### config.mk
export PLATFORM = ihp-sg13g2
export DESIGN_NAME = sum_result_buffer
export DESIGN_NICKNAME = d
export VERILOG_FILES = /design/src/rtl/sum_result_buffer_pkg.sv /design/src/rtl/sum_result_fifo.sv /design/src/rtl/sum_result_buffer.sv
export SDC_FILE = /design/constraint.sdc
export NUM_CORES = 1
export LEC_CHECK = 0
export CORE_ASPECT_RATIO = 0.9
export CORE_UTILIZATION = 45
export CTS_CLUSTER_SIZE = 4
export DETAILED_ROUTE_END_ITERATION = 10
export DONT_BUFFER_PORTS = 1
export GPL_TIMING_DRIVEN = 0
export PLACE_DENSITY = 0.64
export SETUP_SLACK_MARGIN = 0.05
export SYNTH_ARGS = -nofsm -noshare
export SYNTH_HDL_FRONTEND = slang
export SYNTH_HIERARCHICAL = 1
export SYNTH_SLANG_ARGS = --single-unit
### constraint.sdc
create_clock -name CLK -period 2.1 [get_ports CLK]
set_input_delay 0.105 -clock CLK [delete_from_list [all_inputs] [get_ports CLK]]
set_output_delay 0.105 -clock CLK [all_outputs]
set_load 0.005 [all_outputs]
### src/rtl/sum_result_buffer_pkg.sv
// sum_result_buffer_pkg: widths, result-entry layout and mean rounding shared by the result buffer.
package sum_result_buffer_pkg;

    localparam int SUM_W      = 17;
    localparam int MEAN_W     = 8;
    localparam int LOG2_N     = 7;
    localparam int SEQ_W      = 4;
    localparam int ROUND_BIAS = 64;
    localparam int ENTRY_W    = SUM_W + MEAN_W + 1 + SEQ_W;

    typedef struct packed {
        logic [SUM_W-1:0]  sum;
        logic [MEAN_W-1:0] mean;
        logic              over;
        logic [SEQ_W-1:0]  seq;
    } result_t;

    // Round-half-up divide by 128, one bit wider than the sum so the bias cannot overflow.
    function automatic logic [MEAN_W-1:0] calc_mean(input logic [SUM_W-1:0] s);
        logic [SUM_W:0] b;
        b = ({1'b0, s} + (SUM_W+1)'(ROUND_BIAS)) >> LOG2_N;
        return (b > (SUM_W+1)'(255)) ? '1 : b[MEAN_W-1:0];
    endfunction

endpackage

### src/rtl/sum_result_fifo.sv
// sum_result_fifo: first-word-fall-through FIFO with occupancy; holds the last popped word while empty.
module sum_result_fifo #(
    parameter int DEPTH = 4,
    parameter int W     = 30
) (
    input  logic                       CLK,
    input  logic                       RST_n,
    input  logic                       i_push,
    input  logic                       i_pop,
    input  logic [W-1:0]               i_din,
    output logic [W-1:0]               o_dout,
    output logic                       o_full,
    output logic                       o_empty,
    output logic [$clog2(DEPTH):0]     o_level
);

    localparam int AW = $clog2(DEPTH);

    logic [W-1:0]  r_mem [DEPTH];
    logic [AW:0]   r_wr;
    logic [AW:0]   r_rd;
    logic [AW-1:0] w_rd_idx;
    logic [AW-1:0] w_prev_idx;
    logic          w_do_push;
    logic          w_do_pop;

    assign o_level    = r_wr - r_rd;
    assign o_empty    = (r_wr == r_rd);
    assign o_full     = (o_level == (AW+1)'(DEPTH));
    assign w_do_pop   = i_pop && !o_empty;
    assign w_do_push  = i_push && (!o_full || w_do_pop);
    assign w_rd_idx   = r_rd[AW-1:0];
    assign w_prev_idx = w_rd_idx - AW'(1);
    // The slot behind the read pointer is the last word popped and is not rewritten until the FIFO refills.
    assign o_dout     = o_empty ? r_mem[w_prev_idx] : r_mem[w_rd_idx];

    always_ff @(posedge CLK or negedge RST_n) begin
        if (!RST_n) begin
            r_wr <= '0;
            r_rd <= '0;
            for (int i = 0; i < DEPTH; i++) r_mem[i] <= '0;
        end else begin
            if (w_do_push) begin
                r_mem[r_wr[AW-1:0]] <= i_din;
                r_wr <= r_wr + (AW+1)'(1);
            end
            if (w_do_pop) r_rd <= r_rd + (AW+1)'(1);
        end
    end

endmodule

### src/rtl/sum_result_buffer.sv
// sum_result_buffer: captures block sums, derives rounded mean/over flag/sequence tag,
// and queues results to a valid/ready consumer with drop accounting.
module sum_result_buffer
    import sum_result_buffer_pkg::*;
#(
    parameter int          DEPTH     = 4,
    parameter logic [7:0]  THRESHOLD = 8'd200
) (
    input  logic                    CLK,
    input  logic                    RST_n,
    input  logic [SUM_W-1:0]        in_sum,
    input  logic                    in_valid,
    input  logic                    clear,
    output logic                    out_valid,
    input  logic                    out_ready,
    output logic [SUM_W-1:0]        out_sum,
    output logic [MEAN_W-1:0]       out_mean,
    output logic                    out_over,
    output logic [SEQ_W-1:0]        out_seq,
    output logic                    overflow,
    output logic [7:0]              drop_count,
    output logic [$clog2(DEPTH):0]  level
);

    logic              r_pipe_vld;
    logic [SUM_W-1:0]  r_pipe_sum;
    logic [SEQ_W-1:0]  r_pipe_seq;
    logic [SEQ_W-1:0]  r_seq;
    logic              r_overflow;
    logic [7:0]        r_drop_count;
    logic [MEAN_W-1:0] w_mean;
    result_t           w_push_entry;
    result_t           w_head;
    logic              w_full;
    logic              w_empty;
    logic              w_pop;
    logic              w_drop;

    assign w_mean       = calc_mean(r_pipe_sum);
    assign w_push_entry = '{sum: r_pipe_sum, mean: w_mean, over: (w_mean > THRESHOLD), seq: r_pipe_seq};
    assign w_pop        = !w_empty && out_ready;
    assign w_drop       = r_pipe_vld && w_full && !w_pop;

    always_ff @(posedge CLK or negedge RST_n) begin
        if (!RST_n) begin
            r_pipe_vld   <= 1'b0;
            r_pipe_sum   <= '0;
            r_pipe_seq   <= '0;
            r_seq        <= '0;
            r_overflow   <= 1'b0;
            r_drop_count <= '0;
        end else begin
            r_pipe_vld <= in_valid;
            if (in_valid) begin
                r_pipe_sum <= in_sum;
                r_pipe_seq <= r_seq;
            end
            r_seq        <= clear ? '0 : r_seq + SEQ_W'(in_valid);
            r_overflow   <= !clear && (r_overflow || w_drop);
            r_drop_count <= clear ? '0 : (w_drop && r_drop_count != 8'hFF) ? r_drop_count + 8'd1 : r_drop_count;
        end
    end

    sum_result_fifo #(
        .DEPTH (DEPTH),
        .W     (ENTRY_W)
    ) u_fifo (
        .CLK     (CLK),
        .RST_n   (RST_n),
        .i_push  (r_pipe_vld),
        .i_pop   (out_ready),
        .i_din   (w_push_entry),
        .o_dout  (w_head),
        .o_full  (w_full),
        .o_empty (w_empty),
        .o_level (level)
    );

    assign out_valid  = !w_empty;
    assign out_sum    = w_head.sum;
    assign out_mean   = w_head.mean;
    assign out_over   = w_head.over;
    assign out_seq    = w_head.seq;
    assign overflow   = r_overflow;
    assign drop_count = r_drop_count;

endmodule

# == After elaboration in Yosys (flattened, before gate mapping) ==
# Index checks and enable logic that the tools add are counted.
# op_classes
addsub,7
n_mul,0
div_mod_pow,0
order_cmp,6
n_eq_ne,3
n_shift,0
mux,14
n_bitwise,3
reduce_logical,14
# ops
op,n
two-way mux 30 bit,6
binary-select mux 30 bit (select 2 bit),2
bitwise mux 120 bit,1
demux 30 bit (select 2 bit),1
two-way mux 8 bit,3
"adder 17 x 7 -> 18 bit, second input constant",1
"greater-than comparator 11 x 8 -> 1 bit, second input constant",1
"greater-or-equal comparator 3 bit, second input constant",3
NOT 2 -> 3 bit,3
"adder 8 x 1 -> 8 bit, second input constant",1
"greater-than comparator 8 bit, second input constant",1
"!= test 8 bit, second input constant",1
logical AND 1 bit,7
"adder 3 x 1 -> 3 bit, second input constant",2
adder 4 x 1 -> 4 bit,1
zero test 1 bit,4
two-way mux 4 bit,1
== test 3 bit,1
"== test 3 bit, second input constant",1
"< comparator 3 x 1 -> 1 bit, second input constant",1
subtractor 3 bit,1
logical OR 1 bit,2
nonzero test 2 bit,1
"subtractor 2 x 1 -> 2 bit, second input constant",1
# word_totals
regBits,161
latch_bits,0
ramBits,0
rom_bits,0
inputBits,22
output_inout_bits,43
word_cells,59
n_memories,0

# == Longest topological paths before layout ==
# logic_depth
depth_word,8
depth_mapped,12
mapped_depth_nobuf,7

# == Hierarchy ==
# The synthesis kept the hierarchy.
# by_module_without_submodules
mod,n_inst,cells_each,area_each_um2
sum_result_fifo,1,741,13268.7
sum_result_buffer,1,151,3030.0

# == Worst setup path after synthesis ==
# Ideal clock, no wire load.
# synth_path
path_kind,reg2reg
startpoint,register u_fifo.r_rd[1]
endpoint,"register r_drop_count[6], in the netlist drop_count[6]"
setup_time_ps,138
arrival_ps,1436
setup_slack_ps,526
stages_incl_launch_ff,13
n_path_buf,5
period_less_slack_ps,1574
path_cell_list,dfrbpq_1 > buf_2 > xnor2_1 > nand3b_1 > buf_2 > buf_8 > buf_2 > inv_1 > nand2b_2 > and4_1 > buf_8 > nand3_1 > a221oi_1
# synth_via
elab_chain_cells,7
word_cells_on_any_way,10
classes_between,add/sub (1); eq/ne (2); reduce/logical (7)
# synth_lines
item,line_no,rtl
"start, declared",sum_result_fifo.sv:21,logic [AW:0] r_rd;
"start signal, assigned",sum_result_fifo.sv:47,if (w_do_pop) r_rd <= r_rd + (AW+1)'(1);
== test 3 bit,sum_result_fifo.sv:28,assign o_empty = (r_wr == r_rd);
named net w_empty,sum_result_buffer.sv:35,logic w_empty;
zero test 1 bit,sum_result_buffer.sv:41,assign w_pop = !w_empty && out_ready;
logical AND 1 bit,sum_result_buffer.sv:41,
zero test 1 bit,sum_result_buffer.sv:42,assign w_drop = r_pipe_vld && w_full && !w_pop;
logical AND 1 bit,sum_result_buffer.sv:42,
logical AND 1 bit,sum_result_buffer.sv:60,r_drop_count <= clear ? '0 : (w_drop && r_drop_count != 8'hFF) ? r_drop_count + 8'd1 : r_drop_count;
nonzero test 2 bit (no line),--,
"end signal, assigned",sum_result_buffer.sv:60,
"end, declared",sum_result_buffer.sv:30,logic [7:0] r_drop_count;
# The timed path passes the listed nets, and every way through them passes these cells.
# A chain may end at the register's enable or synchronous reset.

# == Worst setup path after layout ==
# layout_path
startpoint,register u_fifo.r_rd[0]
endpoint,output out_sum[9]
# layout_via
elab_chain_cells,6
word_cells_on_any_way,11
classes_between,add/sub (1); eq/ne (1); mux (7); bitwise (2)
# layout_lines
item,line_no,rtl
subtractor 2 x 1 -> 2 bit,sum_result_fifo.sv:33,assign w_prev_idx = w_rd_idx - AW'(1);
NOT 2 -> 3 bit (not written as such),sum_result_fifo.sv:35,assign o_dout = o_empty ? r_mem[w_prev_idx] : r_mem[w_rd_idx];
binary-select mux 30 bit (select 2 bit),sum_result_fifo.sv:35,
two-way mux 30 bit (not written as such) (2 in a row),sum_result_fifo.sv:35,
two-way mux 30 bit *,sum_result_fifo.sv:35,
"end, declared",sum_result_buffer.sv:16,"output logic [SUM_W-1:0] out_sum,"
# Mark *: on every way between the ends. The rest lies on a longest branch, timed or not. The select of a mux whose other input is x is not followed.

==> results_dict.tcl <==
set metrics [dict create \
    dieArea_um2 50800 \
    p_per_area_nw_per_um2 832 \
    total_power_uw 16100 \
    clk_pin_slew_ns 0.03 \
    rsz0062_at_grt "true" \
    initial_core_util 0.458 \
    drc 0 \
    die_height_um 216 \
    r2r_setup_slack_ns 0.14 \
    violations "max-fanout violations" \
    synth-seq-cells 161 \
    drive_gt1_frac 0.120 \
    clkSinkCount 161 \
    relSlewSlack 0.638 \
    wl_metal2_mm 18.3 \
    setup_viol 0 \
    port_buffers 0 \
    die_w_um 236 \
    place_congestion 0.475 \
    place_area_um2 16800 \
    yosys_warnings 4 \
    fin_area_um2 19300 \
    drtAntennaViolNets 0 \
    grt_pass1_vias 7533 \
    hp-class "input port to flip-flop" \
    yosysUniqueCellTypes 31 \
    synthesis.nets 914 \
    cts_root_buffer "buf_8" \
    synth_top_area_frac 0.484 \
    synthTopCellsByArea "dfrbpq_1 (48%), mux2_1 (19%), o21ai_1 (5.6%)" \
    overflow 0 \
    core_um2 35600 \
    mostFrequentLayoutCell "mux2_1" \
    cts_buffer_depth 3 \
    multiInputGateArea_um2 7180 \
    critPathArrivalTime_ns 1.87 \
    outcome "finished, violations left" \
    crit_fanout 8 \
    grt_pass1_wl_mm 56.7 \
    critPathRequiredTime_ns 2.00 \
    cts_buffers 49 \
    num_vias 7468 \
    p_leak_uw 1.16 \
    yosysTopAreaCell "dfrbpq_1" \
    rows 47 \
    area_growth_pct 18.7 \
    dr_wl_metal4_mm 1.92 \
    post_drt_wl_per_cell_um 37.2 \
    post_drt_via_cell_ratio 7.03 \
    fin_skew_ns 0.0137 \
    drv_slew 0 \
    fanout_violations 5 \
    fin_nets 1086 \
    finalHoldViolations 0 \
    wl_mm 39.6 \
    fillers 1886 \
    synth_cells 892 \
    cts_tree "done" \
    worst_pin_slew_ns 0.907 \
    final.min_clock_period_ns 1.97 \
    clk_latency_ns 0.38 \
    drt_pass1_iterations 5 \
    synth-main-ff-cell "dfrbpq_1" \
    ios 65 \
    synth.cell_area_um2 16300 \
    fin_util 0.544 \
    dp_hpwl_mm 27.8 \
    seq_area_um2 7890 \
    cap_violations 0 \
    end_kind "primary output" \
    htree_levels 5 \
    timing.final.ws_setup_ns 0.129 \
    ys_seq_area_frac 0.484 \
    post-route-period-util 0.938 \
    n_tap_cell 0 \
    dp_slack_ns -0.275 \
    antenna_found_initial 0 \
    peakVddDrop_v 0.0130 \
    grt_use_total 0.100 \
    critPathKind "flip-flop to primary output" \
    layout_common_cells "mux2_1 (170), dfrbpq_1 (160), o21ai_1 (100)" \
    avgSynthCellArea_um2 18.3 \
    routed-wl-metal3_mm 19.3 \
    first_iter_violations 648 \
    start_kind "flip-flop" \
    clock.fmax_mhz 507 \
    antenna_cells 0 \
    grt_max_degree 114 \
]
-- power by group --
part / internal [uW] / switching (uW) / total (uW)
registers: 5570 / 420 / 5990
clock network: 2260 / 1050 / 3310
logic: 3040 / 3760 / 6790
total: 10900 / 5230 / 16100
-- final cells by class --
| class | count | area share |
|---|---|---|
| clock inverters | 1 | 0.000281 |
| multi-input cells | 583 | 0.371 |
| inverters | 71 | 0.0200 |
| repair buffers | 121 | 0.0767 |
| clock buffers | 49 | 0.0777 |
| flip-flops and latches | 161 | 0.408 |
| plain buffers | 77 | 0.0464 |
-- path summary, 6_finish.rpt --
kind / startpoint / end / cells after the start
max in group asynchronous: RST_n / u_fifo/r_mem[26] / 1
min in group asynchronous: RST_n / u_fifo/r_mem[32] / 1
hold reg to reg: u_fifo/r_wr[2] / u_fifo/r_wr[2] / 1
hold / removal: in_valid / r_pipe_vld / 1
setup reg to reg: u_fifo/r_wr[0] / drop_count[6] / 13
setup / recovery: u_fifo/r_rd[0] / out_sum[9] / 10
-- metrics by stage --
| stage | std cells | hold WS (ns) | setup TNS [ns] |
|---|---|---|---|
| after floorplan | 892 | 0.137 | 0 |
| after global placement | 892 | 0.138 | 0 |
| after detailed placement | 967 | 0.138 | -4.29 |
| after CTS | 1043 | 0.00407 | 0 |
| after global routing | 1063 | 0.124 | 0 |
| final | 1063 | 0.147 | 0 |
-- registers in the layout (all words and copies together), names as in the netlist --
register	cells
u_fifo/r_rd	3
r_pipe_sum	17
r_pipe_seq	4
r_pipe_vld	1
u_fifo/r_wr	3
drop_count	8
overflow	1
u_fifo/r_mem	120
r_seq	4
-- cell usage after synthesis, types with 2 or more instances --
library cell	number
and3_1	33
nand4_1	7
nor3_1	63
buf_4	10
nand3b_1	4
buf_8	11
a21oi_1	39
nand2_1	42
nand3_1	6
mux2_1	170
a221oi_1	32
buf_1	38
xor2_1	10
nor3_2	2
xnor2_1	11
nor2b_1	3
nor2_1	43
dfrbpq_1	161
inv_1	71
nand2b_1	4
o21ai_1	100
and4_1	4
nand2b_2	2
or2_1	2
buf_2	18
-- layer usage --
layer,share of wire,vias to the layer above,track usage
Metal5,0.00088,-,0
Metal4,0.049,4,0.00321
Metal3,0.49,277,0.177
Metal2,0.46,3581,0.226
Metal1,-,3606,-
-- critical path, stage by stage, from the launching register on --
cell and delay [ns]:
dfrbpq_2 0.19, buf_8 0.08, xor2_1 0.31, nand3b_1 0.16, buf_2 0.11, buf_1 0.10, buf_2 0.10, buf_4 0.13
and3_1 0.15, o21ai_1 0.08, o21ai_1 0.09
-- cells by family after synthesis --
group,count (synthesis),synth area share
AO/OA/AOI/OAI,171,0.106
XOR/XNOR,21,0.0187
buffers and inverters,148,0.0755
flip-flops,161,0.484
multiplexers,170,0.189
AND/OR/NAND/NOR,221,0.127
-- what timing repair did --
item,in CTS,in global routing
hold endpoints to repair,75,14
hold buffers,24,7
pin swaps,5,11
setup buffers,2,5
resized for setup,34,36
setup endpoints to repair,43,32
No activity file was read; power rests on OpenSTA's default activity.
